`src/rtl/overture_fetch_pkg.sv`:
```
// overture_pkg: opcode class constants and fetch FSM encoding shared by fetch and decode.
package overture_pkg;
  localparam logic [1:0] CLS_IMM  = 2'b00;
  localparam logic [1:0] CLS_CAL  = 2'b01;
  localparam logic [1:0] CLS_COPY = 2'b10;
  localparam logic [1:0] CLS_COND = 2'b11;
  localparam int OPC_CLS_HI = 7;
  localparam int OPC_CLS_LO = 6;
  typedef logic [1:0] fetch_state_t;
  localparam fetch_state_t S_REQ   = 2'd0;
  localparam fetch_state_t S_ISSUE = 2'd1;
  localparam fetch_state_t S_HALT  = 2'd2;
endpackage

```
`src/rtl/overture_fetch_if.sv`:
```
// overture_fetch_if: imem read port plus decoder handshake; master is the fetch stage.
interface overture_fetch_if #(
  parameter int ADDR_W  = 8,
  parameter int INSTR_W = 8
);
  logic               imem_req;
  logic [ADDR_W-1:0]  imem_addr;
  logic               imem_valid;
  logic [INSTR_W-1:0] imem_data;
  logic [INSTR_W-1:0] instr;
  logic               instr_valid;
  logic               dec_ready;
  logic               branch_take;
  logic [ADDR_W-1:0]  branch_target;
  logic               halt;
  modport master (
    output imem_req, imem_addr, instr, instr_valid,
    input  imem_valid, imem_data, dec_ready, branch_take, branch_target, halt
  );
  modport slave (
    input  imem_req, imem_addr, instr, instr_valid,
    output imem_valid, imem_data, dec_ready, branch_take, branch_target, halt
  );
endinterface

```
`src/rtl/overture_fetch.sv`:
```
// overture_fetch: single-outstanding instruction fetch with branch redirect and halt.
// Optional OVERTURE_FETCH_STALL_CNT_EN adds a saturating 16-bit stall_cnt output.
module overture_fetch
  import overture_pkg::*;
#(
  parameter int ADDR_W   = 8,
  parameter int INSTR_W  = 8,
  parameter int RESET_PC = 0
) (
  input  logic              clk,
  input  logic              rst,
  overture_fetch_if.master  bus,
`ifdef OVERTURE_FETCH_STALL_CNT_EN
  output logic [15:0]       stall_cnt,
`endif
  output logic [ADDR_W-1:0] pc
);
  fetch_state_t       state_q, state_d;
  logic [ADDR_W-1:0]  pc_q, pc_d;
  logic [INSTR_W-1:0] instr_q, instr_d;
  logic               retire, take;
  assign retire = state_q == S_ISSUE && bus.dec_ready;
  assign take   = instr_q[OPC_CLS_HI:OPC_CLS_LO] == CLS_COND && bus.branch_take;
  always_comb begin
    state_d = state_q;
    pc_d    = pc_q;
    instr_d = instr_q;
    if (state_q == S_REQ && bus.imem_valid) begin
      instr_d = bus.imem_data;
      state_d = S_ISSUE;
    end
    if (retire) begin
      pc_d    = take ? bus.branch_target : pc_q + 1'b1;
      state_d = bus.halt ? S_HALT : S_REQ;
    end
    if (state_q == S_HALT && !bus.halt) state_d = S_REQ;
  end
  always_ff @(posedge clk) begin
    if (!rst) begin
      state_q <= S_REQ;
      pc_q    <= ADDR_W'(RESET_PC);
      instr_q <= '0;
    end else begin
      state_q <= state_d;
      pc_q    <= pc_d;
      instr_q <= instr_d;
    end
  end
  // Request is gated by rst so nothing is issued while reset is held.
  assign bus.imem_req    = rst && state_q == S_REQ;
  assign bus.imem_addr   = pc_q;
  assign bus.instr       = instr_q;
  assign bus.instr_valid = state_q == S_ISSUE;
  assign pc              = pc_q;
`ifdef OVERTURE_FETCH_STALL_CNT_EN
  logic [15:0] stall_q, stall_d;
  logic        stall;
  assign stall   = (state_q == S_REQ && !bus.imem_valid) || (state_q == S_ISSUE && !bus.dec_ready);
  assign stall_d = (stall && stall_q != 16'hFFFF) ? stall_q + 16'd1 : stall_q;
  always_ff @(posedge clk) begin
    if (!rst) stall_q <= '0;
    else stall_q <= stall_d;
  end
  assign stall_cnt = stall_q;
`endif
endmodule

```
`src/flat_wrapper.sv`:
```
// flat-port wrapper written by rule: the top's interface ports become plain ports
module overture_fetch_flat import overture_pkg::*;
#(
  parameter int ADDR_W   = 8,
  parameter int INSTR_W  = 8,
  parameter int RESET_PC = 0
)
  (clk, rst, pc, bus_imem_req, bus_imem_addr, bus_instr, bus_instr_valid, bus_imem_valid, bus_imem_data, bus_dec_ready, bus_branch_take, bus_branch_target, bus_halt);
  overture_fetch_if #(.ADDR_W(ADDR_W), .INSTR_W(INSTR_W)) bus_i ();
  input  logic clk;
  input  logic rst;
  output logic [ADDR_W-1:0] pc;
  output wire logic [$bits(bus_i.imem_req)-1:0] bus_imem_req;
  output wire logic [$bits(bus_i.imem_addr)-1:0] bus_imem_addr;
  output wire logic [$bits(bus_i.instr)-1:0] bus_instr;
  output wire logic [$bits(bus_i.instr_valid)-1:0] bus_instr_valid;
  input wire logic [$bits(bus_i.imem_valid)-1:0] bus_imem_valid;
  input wire logic [$bits(bus_i.imem_data)-1:0] bus_imem_data;
  input wire logic [$bits(bus_i.dec_ready)-1:0] bus_dec_ready;
  input wire logic [$bits(bus_i.branch_take)-1:0] bus_branch_take;
  input wire logic [$bits(bus_i.branch_target)-1:0] bus_branch_target;
  input wire logic [$bits(bus_i.halt)-1:0] bus_halt;
  assign bus_imem_req = bus_i.imem_req;
  assign bus_imem_addr = bus_i.imem_addr;
  assign bus_instr = bus_i.instr;
  assign bus_instr_valid = bus_i.instr_valid;
  assign bus_i.imem_valid = bus_imem_valid;
  assign bus_i.imem_data = bus_imem_data;
  assign bus_i.dec_ready = bus_dec_ready;
  assign bus_i.branch_take = bus_branch_take;
  assign bus_i.branch_target = bus_branch_target;
  assign bus_i.halt = bus_halt;
  overture_fetch #(.ADDR_W(ADDR_W), .INSTR_W(INSTR_W), .RESET_PC(RESET_PC)) u_core (.clk(clk), .rst(rst), .bus(bus_i), .pc(pc));
endmodule
```
`config.mk`:
```
export PLATFORM = asap7
export DESIGN_NAME = overture_fetch_flat
export DESIGN_NICKNAME = d
export VERILOG_FILES = /design/src/rtl/overture_fetch_pkg.sv /design/src/rtl/overture_fetch_if.sv /design/src/rtl/overture_fetch.sv /design/src/flat_wrapper.sv
export SDC_FILE = /design/constraint.sdc
export NUM_CORES = 1
export LEC_CHECK = 0
export BUFFER_PORTS_ARGS = -buffer_cell BUFx2_ASAP7_75t_R
export CAP_MARGIN = 10
export CORE_UTILIZATION = 40
export CORNER = BC
export DETAILED_ROUTE_END_ITERATION = 8
export MAX_ROUTING_LAYER = M5
export PLACE_DENSITY = 0.78
export SKIP_LAST_GASP = 1
export SLEW_MARGIN = 20
export SYNTH_ARGS = -nofsm -noshare
export SYNTH_HDL_FRONTEND = slang
export SYNTH_SLANG_ARGS = --single-unit
export TNS_END_PERCENT = 1
```
`constraint.sdc`:
```
# times in ps, capacitances in fF
create_clock -name clk -period 200 [get_ports clk]
set_clock_uncertainty 5 [all_clocks]
set_input_delay 40 -clock clk [delete_from_list [all_inputs] [get_ports clk]]
set_output_delay 40 -clock clk [all_outputs]
set_load 5 [all_outputs]
```
`asap7_excerpts/config.mk`:
```
# Excerpt of asap7/config.mk
# The design's config.mk overrides what is set with ?=.
export DONT_USE_CELLS          = *x1p*_ASAP7* *xp*_ASAP7*
export DONT_USE_CELLS          += SDF* ICG*
export MIN_ROUTING_LAYER       ?= M2
export MIN_CLK_ROUTING_LAYER   ?= M4
export MAX_ROUTING_LAYER       ?= M7
```
`asap7_excerpts/tech.lef`:
```
# Excerpt of asap7/lef/asap7_tech_1x_201209.lef
LAYER M1
  TYPE ROUTING ;
  DIRECTION VERTICAL ;
  PITCH 0.036 ;
  WIDTH 0.018 ;
END M1
LAYER M2
  TYPE ROUTING ;
  DIRECTION HORIZONTAL ;
  WIDTH 0.018 ;
  PITCH 0.045 0.036 ;
END M2
LAYER M3
  TYPE ROUTING ;
  DIRECTION VERTICAL ;
  PITCH 0.036 ;
  WIDTH 0.018 ;
END M3
LAYER M4
  TYPE ROUTING ;
  DIRECTION HORIZONTAL ;
  PITCH 0.048 ;
  WIDTH 0.024 ;
END M4
LAYER M5
  TYPE ROUTING ;
  DIRECTION VERTICAL ;
  PITCH 0.048 ;
  WIDTH 0.024 ;
END M5
LAYER M6
  TYPE ROUTING ;
  DIRECTION HORIZONTAL ;
  PITCH 0.064 ;
  WIDTH 0.032 ;
END M6
LAYER M7
  TYPE ROUTING ;
  DIRECTION VERTICAL ;
  PITCH 0.064 ;
  WIDTH 0.032 ;
  TYPE ROUTING ;
  DIRECTION VERTICAL ;
END M7
# Excerpt of asap7/lef/asap7sc7p5t_28_R_1x_220121a.lef
SITE asap7sc7p5t
  CLASS CORE ;
  SIZE 0.054 BY 0.270 ;
END asap7sc7p5t
```
`asap7_excerpts/setRC.tcl`:
```
# Excerpt of asap7/setRC.tcl
# kohm/um and fF/um, for estimates until the routed wires are extracted.
set_layer_rc -layer M2 -resistance 4.62311E-02 -capacitance 1.84542E-01
set_layer_rc -layer M3 -resistance 3.63251E-02 -capacitance 1.53955E-01
set_layer_rc -layer M4 -resistance 2.03083E-02 -capacitance 1.89434E-01
set_layer_rc -layer M5 -resistance 1.93005E-02 -capacitance 1.71593E-01
set_layer_rc -layer M6 -resistance 1.18619E-02 -capacitance 1.76146E-01
set_layer_rc -layer M7 -resistance 1.25311E-02 -capacitance 1.47030E-01
set_wire_rc -signal -resistance 3.23151E-02 -capacitance 1.73323E-01
set_wire_rc -clock -resistance 5.13971E-02 -capacitance 1.44549E-01
```
`asap7_excerpts/cells.lib`:
```
/* Excerpt of the cell library that the flow read, with its values unchanged. It holds, for a
   selection of cell families, the type with the most total area after synthesis (run 1). Some cells
   of the worst setup path after synthesis (run 1) are included. Delay tables are given for some
   arcs of that path, cut to the rows and columns near its slews and loads. Where several tables fit
   an arc's edges, the slowest sets its delay; tables that set no delay on this path are left out.
   All files have the units and conditions of the first. Everything else is left out. */
/* asap7/lib/NLDM/asap7sc7p5t_INVBUF_RVT_FF_nldm_220122.lib.gz */
library (asap7sc7p5t_INVBUF_RVT_FF_nldm_211120) {
  delay_model : table_lookup;
  capacitive_load_unit (1,ff);
  leakage_power_unit : "1pW";
  time_unit : "1ps";
  voltage_unit : "1V";
  nom_temperature : 0;
  nom_voltage : 0.77;
  operating_conditions (PVT_0P77V_0C) {
    process : 1;
    temperature : 0;
    voltage : 0.77;
  }
  lu_table_template (delay_template_7x7_x1) {
    variable_1 : input_net_transition;
    variable_2 : total_output_net_capacitance;
  }
  cell (BUFx2_ASAP7_75t_R) {
    area : 0.0729;
    leakage_power () {
      value : 86.9786;
    }
    pin (Y) {
      direction : output;
      function : "A";
    }
    pin (A) {
      direction : input;
      capacitance : 0.577042;
      rise_capacitance : 0.577042;
      fall_capacitance : 0.576706;
    }
  }
  cell (BUFx3_ASAP7_75t_R) {
    area : 0.08748;
    pin (Y) {
      direction : output;
      function : "A";
      timing () {
        related_pin : "A";
        timing_sense : positive_unate;
        timing_type : combinational;
        cell_fall (delay_template_7x7_x1) {
          index_1 ("5, 10, 20");
          index_2 ("5.76, 11.52, 23.04");
          values ( \
            "16.5021, 21.2998, 30.376", \
            "18.1104, 22.91, 31.9999", \
            "21.196, 26.0084, 35.091" \
          );
        }
      }
    }
    pin (A) {
      direction : input;
      capacitance : 0.693513;
      rise_capacitance : 0.693366;
      fall_capacitance : 0.693513;
    }
  }
  cell (INVx1_ASAP7_75t_R) {
    area : 0.04374;
    leakage_power () {
      value : 32.6162;
    }
    pin (Y) {
      direction : output;
      function : "!A";
      timing () {
        related_pin : "A";
        timing_sense : negative_unate;
        timing_type : combinational;
        cell_fall (delay_template_7x7_x1) {
          index_1 ("20, 40");
          index_2 ("1.44, 2.88");
          values ( \
            "10.1602, 14.3589", \
            "13.0167, 18.6943" \
          );
        }
      }
    }
    pin (A) {
      direction : input;
      capacitance : 0.683716;
      rise_capacitance : 0.683678;
      fall_capacitance : 0.683716;
    }
  }
}
/* asap7/lib/NLDM/asap7sc7p5t_OA_RVT_FF_nldm_211120.lib.gz */
library (asap7sc7p5t_OA_RVT_FF_nldm_211120) {
  lu_table_template (delay_template_7x7_x1) {
    variable_1 : input_net_transition;
    variable_2 : total_output_net_capacitance;
  }
  cell (OA211x2_ASAP7_75t_R) {
    area : 0.11664;
    leakage_power () {
      value : 109.87;
    }
    pin (Y) {
      direction : output;
      function : "(A1 * B * C) + (A2 * B * C)";
      timing () {
        related_pin : "B";
        timing_sense : positive_unate;
        timing_type : combinational;
        when : "(A1 * !A2 * C)";
        cell_rise (delay_template_7x7_x1) {
          index_1 ("10, 20");
          index_2 ("1.44, 2.88");
          values ( \
            "21.0047, 23.8775", \
            "23.1398, 26.0131" \
          );
        }
      }
    }
    pin (A1) {
      direction : input;
      capacitance : 0.541166;
      rise_capacitance : 0.536639;
      fall_capacitance : 0.541166;
    }
    pin (A2) {
      direction : input;
      capacitance : 0.570419;
      rise_capacitance : 0.570067;
      fall_capacitance : 0.570419;
    }
    pin (B) {
      direction : input;
      capacitance : 0.437017;
      rise_capacitance : 0.437017;
      fall_capacitance : 0.430291;
    }
    pin (C) {
      direction : input;
      capacitance : 0.447261;
      rise_capacitance : 0.447261;
      fall_capacitance : 0.439142;
    }
  }
}
/* asap7/lib/NLDM/asap7sc7p5t_SIMPLE_RVT_FF_nldm_211120.lib.gz */
library (asap7sc7p5t_SIMPLE_RVT_FF_nldm_250407) {
  lu_table_template (delay_template_7x7) {
    variable_1 : input_net_transition;
    variable_2 : total_output_net_capacitance;
  }
  cell (NAND2x1_ASAP7_75t_R) {
    area : 0.08748;
    pin (Y) {
      direction : output;
      function : "(!A) + (!B)";
      timing () {
        related_pin : "B";
        timing_sense : negative_unate;
        timing_type : combinational;
        cell_rise (delay_template_7x7) {
          index_1 ("5, 10, 20");
          index_2 ("0.72, 1.44");
          values ( \
            "6.22961, 8.31209", \
            "7.80387, 9.91639", \
            "10.0462, 12.84" \
          );
        }
      }
    }
    pin (A) {
      direction : input;
      capacitance : 1.07898;
      rise_capacitance : 1.07898;
      fall_capacitance : 1.04531;
    }
    pin (B) {
      direction : input;
      capacitance : 1.08055;
      rise_capacitance : 1.07894;
      fall_capacitance : 1.08055;
    }
  }
  cell (OR3x1_ASAP7_75t_R) {
    area : 0.08748;
    pin (Y) {
      direction : output;
      function : "(A) + (B) + (C)";
      timing () {
        related_pin : "A";
        timing_sense : positive_unate;
        timing_type : combinational;
        cell_fall (delay_template_7x7) {
          index_1 ("10, 20");
          index_2 ("0.72, 1.44, 2.88");
          values ( \
            "19.2306, 21.7854, 26.045", \
            "22.079, 24.6317, 28.8915" \
          );
        }
      }
    }
    pin (A) {
      direction : input;
      capacitance : 0.653695;
      rise_capacitance : 0.653695;
      fall_capacitance : 0.652467;
    }
    pin (B) {
      direction : input;
      capacitance : 0.613187;
      rise_capacitance : 0.60146;
      fall_capacitance : 0.613187;
    }
    pin (C) {
      direction : input;
      capacitance : 0.646268;
      rise_capacitance : 0.633163;
      fall_capacitance : 0.646268;
    }
  }
}
/* asap7/lib/NLDM/asap7sc7p5t_SEQ_RVT_FF_nldm_220123.lib */
library (asap7sc7p5t_SEQ_RVT_FF_nldm_220123) {
  lu_table_template (delay_template_7x7) {
    variable_1 : input_net_transition;
    variable_2 : total_output_net_capacitance;
  }
  cell (DFFHQNx1_ASAP7_75t_R) {
    area : 0.2916;
    leakage_power () {
      value : 150.698;
    }
    pin (QN) {
      direction : output;
      function : "IQN";
      timing () {
        related_pin : "CLK";
        timing_sense : non_unate;
        timing_type : rising_edge;
        cell_rise (delay_template_7x7) {
          index_1 ("5, 10, 20");
          index_2 ("2.88, 5.76");
          values ( \
            "42.5329, 51.6495", \
            "44.0722, 53.2093", \
            "46.6707, 55.7888" \
          );
        }
      }
    }
    pin (CLK) {
      direction : input;
      capacitance : 0.52201;
      rise_capacitance : 0.517449;
      fall_capacitance : 0.52201;
    }
    pin (D) {
      direction : input;
      capacitance : 0.62135;
      rise_capacitance : 0.62135;
      fall_capacitance : 0.619256;
    }
    ff (IQN,IQNN) {
      clocked_on : "CLK";
      next_state : "!D";
    }
  }
}
```
# == The excerpt's cells in the synthesized netlist (run 1) ==
# synth_cells_by_type
cell_type,n,total_area_um2
DFFHQNx1,18,5.249
OA211x2,12,1.400
INVx1,21,0.919
BUFx2,11,0.802
NAND2x1,9,0.787
OR3x1,4,0.350
BUFx3,3,0.262
other types (19),51,5.468
all cells,129,15.236

# == Slew, load and delay along the worst setup path after synthesis (run 1) ==
# OpenSTA, ideal clock, no wires.
# synth_path_start
path_type,register to register
launch_clk_at_ps,0.0
# synth_path_arcs
cell_type,arc,edges,input_slew_ps,fanout,load_fF,arc_delay_ps,out_arrival_ps
DFFHQNx1,CLK -> QN,rise -> rise,0.0,5,3.52,43.0,43.0
INVx1,A -> Y,rise -> fall,29.5,4,2.40,14.8,57.8
OR3x1,A -> Y,fall -> fall,18.3,1,0.69,21.5,79.3
BUFx3,A -> Y,fall -> fall,8.5,7,7.18,18.8,98.1
BUFx3,A -> Y,fall -> fall,15.0,10,6.72,20.5,118.6
NAND2x1,B -> Y,fall -> rise,14.4,1,0.44,7.8,126.4
OA211x2,B -> Y,rise -> rise,13.4,1,0.62,20.1,146.5
# synth_capture
arrival_ps,146.5
t_required_ps,179.8
slack_ps,33.3

==> metrics.md, run 1 <==
| Metric | Value |
|---|---|
| # hold bufs at CTS | `0` |
| Util after Layout | `0.534` |
| Post-synthesis xor/xnor area fraction | `0` |
| Die X | `around 8.2 µm` |
| Dpl hpwl | `between 200 and 300 µm` |
| Power per cell area | `roughly 16000 mW/mm²` |
| Rows | `22` |
| Hold slack | `18.5 ps` |
| Top-count cell post-synth | `INVx1` |
| H-tree levels | `1` |
| Flops & latches, synth | `18` |
| GP Congestion | `0.577` |
| Nets@finish | `approximately 190` |
| Unrepaired setup endpoints after global routing | `no` |
| Synth-to-layout area growth | `27.1%` |
| Post-CTS Setup Bufs | `0` |
| Die ar. | `approximately 67 µm²` |
| Layout cell share with drive strength beyond 1 | `0.512` |
| Starting Density | `0.420` |
| Max cap viols | `0` |
| Area share of fa/ha/maj cells after synthesis | `0` |
| Die Y-Extent | `approximately 8.2 µm` |
| Final Hold Fails | `0` |
| ANT cells | `0` |
| Post-synthesis simple-gate area fraction | `0.208` |
| Worst-Margin Slew | `~71 ps` |
| Vias in the first global route | `~1300` |
| Async SR Flop Fraction | `0` |
| Slew HR | `0.778` |
| Register area share after synthesis | `0.344` |
| Total CTS buffers | `3` |
| Total global routing overflow | `0` |
| CP endpoint kind | `primary output` |
| Setup ws final | `roughly 16 ps` |
| Critical path peak fanout | `5` |
| Largest net degree at the start of global routing | `20` |
| Ys flop type | `DFFHQNx1` |
| Post-CTS sizing | `0` |
| LEAKAGE | `between 10 and 15 nW` |
| Largest family of logic cells by synthesized area | `compound AO/OA/AOI/OAI gates` |
| Slew Viols, Final | `0` |
| Tot GR Track Use | `0.0814` |
| Synthesized instance count | `129` |
| Port bufs | `47` |
| Area after DPL | `19.0 µm²` |
| Root Buffer | `BUFx2` |
| Worst vdd ir | `between 3000 and 4000 µV` |
| Placed cells | `roughly 210` |
| I/O pin total | `between 40 and 50` |
| Compound-gate portion of the synthesized area | `0.306` |
| Setup Viol. Count Final | `0` |
| Highest clock rate | `5.42 GHz` |
| Final period util | `0.922` |
| Routed Antenna Nets | `0` |
| Total power | `about 310 µW` |
| Drt initial violations | `20` |
| TritonCTS clock tree | `done` |
| Crit path kind | `flip-flop to primary output` |
| CP arrival | `approximately 140 ps` |
| Critical Path RT | `roughly 160 ps` |
| Critical Path Start Type | `flip-flop` |
| FILL cells | `190` |
| Core box area | `roughly 36 µm²` |
| Setup TNS | `0 ps` |
| Avg WL per Cell | `about 1.6 µm` |
| Post-layout minimum cycle time | `roughly 180 ps` |
| Synth top cells by count | `21 x INVx1, 18 x DFFHQNx1, 12 x OA211x2` |
| Largest cells by area after synthesis | `DFFHQNx1 34%, OA211x2 9.2%, INVx1 6.0%` |
| Syn_nets | `151` |
| Final std cells w/o fill | `between 200 and 250` |
| Synth warnings | `1` |
| Post-synthesis cell type count | `26` |
| Drt total wl | `approximately 330 µm` |
| Clock Latency Late Sink | `between 30 and 40 ps` |
| Top-area cell type share of the netlist area | `0.344` |
| Sinks on the clock net | `18` |
| Number of iterations in the first detailed-routing pass | `2` |
| Detailed-route vias per instance | `slightly above 6` |
| DRC violations left | `0` |
| First-pass GRT wire length | `between 500 and 600 µm` |
| Post-synthesis cell area | `between 15 and 20 µm²` |
| Post-route design area | `between 15 and 20 µm²` |
| Avg Cell Area, Syn | `0.118 µm²` |
| Deepest clock path buffer count | `2` |
| Status | `finished clean` |
| Dpl ws | `between 20 and 30 ps` |
| Detailed-route via count | `approximately 1300` |
| Clk pin slew, worst setup/hold paths | `between 20 and 25 ps` |
| Cell taking the most area after synthesis | `DFFHQNx1` |
| Hold WC Path Type | `input pin to flip-flop` |
[sequential cells by signal (all words and copies together), names as in the netlist]
name and flops:
u_core.bus.imem_addr 8, u_core.bus.instr 8, u_core.state_q 2
[critical path, cell delays in order (launching register included)]
cell      delay (ps)
DFFHQNx1          51
INVx1             16
AND2x2            19
BUFx2             19
[final cells by class]
cell class / count / area [µm²] / share of cell area
clock buffers: 4 / 0.335 / 0.0173
well taps: 44 / 1.28 / 0.0663
repair buffers: 50 / 3.69 / 0.191
flip-flops and latches: 18 / 5.25 / 0.271
multi-input cells: 74 / 7.83 / 0.404
inverters: 22 / 0.977 / 0.0505
[final timing paths]
kind                           start                 endpoint  slack, ps  cells after the start
max reg2reg  u_core.bus.imem_addr[0]  u_core.bus.imem_addr[7]         33                      4
max                u_core.state_q[0]          bus_instr_valid         16                      3
min                 bus_imem_data[5]      u_core.bus.instr[5]         18                      2
min reg2reg  u_core.bus.imem_addr[7]  u_core.bus.imem_addr[7]         42                      1
[logic make-up (layout without fill, tap and decap cells)]
| logic type | count (synthesis) | after routing |
|---|---|---|
| and+or+nand+nor | 34 | 34 |
| AOI/OAI and AO/OA | 40 | 40 |
| buffers and inverters | 37 | 76 |
| DFF | 18 | 18 |
[cell usage in the layout (no fill, tap or decap), types with 3 or more instances in the layout]
cell type and instances:
BUFx2 50, INVx1 21, DFFHQNx1 18, OA211x2 12, AO21x1 9, NAND2x1 9, OA21x2 7, AND3x1 6
AO32x1 5, AND2x2 4, OR3x1 4, OR2x2 3, NOR2x1 3, BUFx3 3
[routing by layer]
metal | track usage | vias to the layer above | routed length [µm]
M7 | - | - | 0
M6 | - | 0 | 0
M5 | 0.0273 | 0 | 18
M4 | 0.0316 | 20 | 35
M3 | 0.121 | 92 | 147
M2 | 0.126 | 667 | 132
M1 | - | 514 | -
[report_power, final]
group / switching, mW / internal (mW) / total, mW
clock network: 0.0454 / 0.0324 / 0.0778
registers: 0.00800 / 0.145 / 0.153
logic: 0.0412 / 0.0338 / 0.0750
Note: power is estimated with default switching activity, not from simulation.
==> inputs of run 2 (changes only) <==
--- a/config.mk
+++ b/config.mk
@@ -5,13 +5,16 @@
 export SDC_FILE = /design/constraint.sdc
 export NUM_CORES = 1
 export LEC_CHECK = 0
-export BUFFER_PORTS_ARGS = -buffer_cell BUFx2_ASAP7_75t_R
+export ABC_AREA = 1
 export CAP_MARGIN = 10
-export CORE_UTILIZATION = 40
+export CELL_PAD_IN_SITES_DETAIL_PLACEMENT = 2
+export CELL_PAD_IN_SITES_GLOBAL_PLACEMENT = 2
+export CORE_UTILIZATION = 36
 export CORNER = BC
 export DETAILED_ROUTE_END_ITERATION = 8
+export DONT_BUFFER_PORTS = 1
 export MAX_ROUTING_LAYER = M5
-export PLACE_DENSITY = 0.78
+export PLACE_DENSITY = 0.89
 export SKIP_LAST_GASP = 1
 export SLEW_MARGIN = 20
 export SYNTH_ARGS = -nofsm -noshare
==> metrics.md, run 2 <==
| Metric | Value |
|---|---|
| Status | `finished clean` |
| Hold_sp | `bus_branch_target[2]` |
| Layout cell share with drive strength beyond 1 | `0.363` |
| Async SR Flop Fraction | `0` |
| Die X | `about 8.5 µm` |
| Clk pin slew, worst setup/hold paths | `23 ps` |
| Slew HR | `0.764` |
| Final period util | `0.920` |
| Commonest non-fill, non-tap cell in the layout | `OA21x2` |
| Final Hold Fails | `0` |
| Synth warnings | `1` |
| H-tree levels | `1` |
| Worst stage delay on the critical path | `~50 ps` |
| FF-to-FF Start | `u_core.state_q[1]` |
| First-pass GRT wire length | `about 530 µm` |
| Post-layout minimum cycle time | `~180 ps` |
| Most frequent cells in the layout | `22 x OA21x2, 18 x DFFHQNx1, 16 x INVx1` |
| Clock Latency Late Sink | `~33 ps` |
| Hold WC Path Type | `input pin to flip-flop` |
| Port bufs | `0` |
| Top-count cell post-synth | `OA21x2` |
| CP endpoint kind | `primary output` |
| Tot GR Track Use | `0.0816` |
| Max cap viols | `0` |
| Dpl ws | `23.9 ps` |
| Starting Density | `0.382` |
| Rows | `23` |
| Post-route design area | `around 16 µm²` |
| Critical Path Start Type | `flip-flop` |
| Synth top cells by count | `22 x OA21x2, 18 x DFFHQNx1, 16 x INVx1` |
| Util after Layout | `0.408` |
| CP top delay family | `buffers and inverters` |
| Register area share after synthesis | `0.342` |
| Worst path bufs/invs | `2` |
| Setup Viol. Count Final | `0` |
| Avg WL per Cell | `2.04 µm` |
| Unrepaired setup endpoints after global routing | `no` |
| WL M3 | `~160 µm` |
| Detailed-route via count | `~990` |
| Worst Setup SP | `u_core.bus.imem_addr[0]` |
| LEAKAGE | `~9.3 nW` |
| Root Buffer | `BUFx2` |
| Critical Path RT | `between 150 and 200 ps` |
| Largest net degree at the start of global routing | `14` |
| WL M4 | `between 40 and 50 µm` |
| Detailed-route vias per instance | `approximately 5.8` |
| Routed Antenna Nets | `0` |
| Area after DPL | `roughly 16 µm²` |
| Syn_nets | `between 100 and 150` |
| Vias in the first global route | `between 1000 and 1500` |
| Sinks on the clock net | `18` |
| Post-CTS sizing | `0` |
| Flops & latches, synth | `18` |
| Core box area | `between 40 and 50 µm²` |
| Slew Viols, Final | `0` |
| Total CTS buffers | `3` |
| Worst-Margin Slew | `roughly 75 ps` |
| Crit path kind | `flip-flop to primary output` |
| Highest clock rate | `5.43 GHz` |
| Synthesized instance count | `about 130` |
| Power per cell area | `between 15000 and 20000 mW/mm²` |
| Setup ws final | `between 15 and 20 ps` |
| Total global routing overflow | `0` |
| Avg Cell Area, Syn | `approximately 0.12 µm²` |
| Synth-to-layout area growth | `6.83%` |
| Nets@finish | `148` |
| Die Y-Extent | `8.53 µm` |
| Hold slack | `2.88 ps` |
| Top-area cell type share of the netlist area | `0.342` |
| Die ar. | `72.8 µm²` |
| Post-synthesis cell type count | `19` |
| Largest cells by area after synthesis | `DFFHQNx1 34%, OA21x2 15%, OAI21x1 8.3%` |
| Ys flop type | `DFFHQNx1` |
| Wire length on M2 | `about 120 µm` |
| Drt initial violations | `10` |
| ANT cells | `0` |
| Cell taking the most area after synthesis | `DFFHQNx1` |
| I/O pin total | `48` |
| Worst path slowest cell | `DFFHQNx1` |
| Setup TNS | `0 ps` |
| Post-synthesis cell area | `15.4 µm²` |
| Critical path peak fanout | `4` |
| DRC violations left | `0` |
| GP Congestion | `between 0.5 and 0.6` |
| TritonCTS clock tree | `done` |
| CP arrival | `approximately 140 ps` |
| Deepest clock path buffer count | `2` |
| Worst vdd ir | `~3800 µV` |
| Drt total wl | `346 µm` |
| Worst-path cell chain | `INVx1, BUFx3` |
| Dpl hpwl | `around 290 µm` |
| Number of iterations in the first detailed-routing pass | `2` |
==> run 2: logic make-up after synthesis <==
family          Yosys count  share of synthesized area
simple gates             31                      0.215
compound gates           44                      0.306
buf+inv                  33                      0.138
flops                    18                      0.342
==> run 2: power breakdown <==
part	internal, mW	switching [mW]	total [mW]
clock	0.0206	0.0420	0.0626
combinational	0.0222	0.0414	0.0636
sequential	0.146	0.00587	0.152
==> run 2: routing by layer <==
layer | vias to the layer above | global-route usage | share of wire
M1 | 391 | - | -
M7 | - | - | 0
M3 | 72 | 0.128 | 0.47
M2 | 489 | 0.110 | 0.34
M5 | 0 | 0.0310 | 0.075
M6 | 0 | - | 0
M4 | 33 | 0.0378 | 0.12
==> run 2: path summary, 6_finish.rpt <==
path,cells past startpoint,end,slack [ps]
hold reg to reg,1,u_core.state_q[1],44
setup reg to reg,7,u_core.bus.imem_addr[3],27
hold / removal,2,u_core.bus.imem_addr[2],3
setup / recovery,2,bus_imem_addr[0],16
==> run 2: final cells by class <==
type | instances | area (µm²)
Clock buffer | 3 | 0.219
Fill cell | 252 | 23.8
Inverter | 23 | 1.20
Multi-Input combinational cell | 75 | 8.00
Sequential cell | 18 | 5.25
Tap cell | 46 | 1.34
Timing Repair Buffer | 5 | 0.408
==> run 2: per-stage QoR <==
stage	total power [mW]	cells
detailed placement	0.220	165
global placement	0.218	165
finish	0.278	170
global route	0.285	170
floorplan	0.218	126
CTS	0.279	169
==> run 2: what timing repair did <==
item	in CTS	in global routing
setup buffers	0	0
hold buffers	1	1
setup endpoints to repair	0	0
endpoints found under the hold margin	3	1
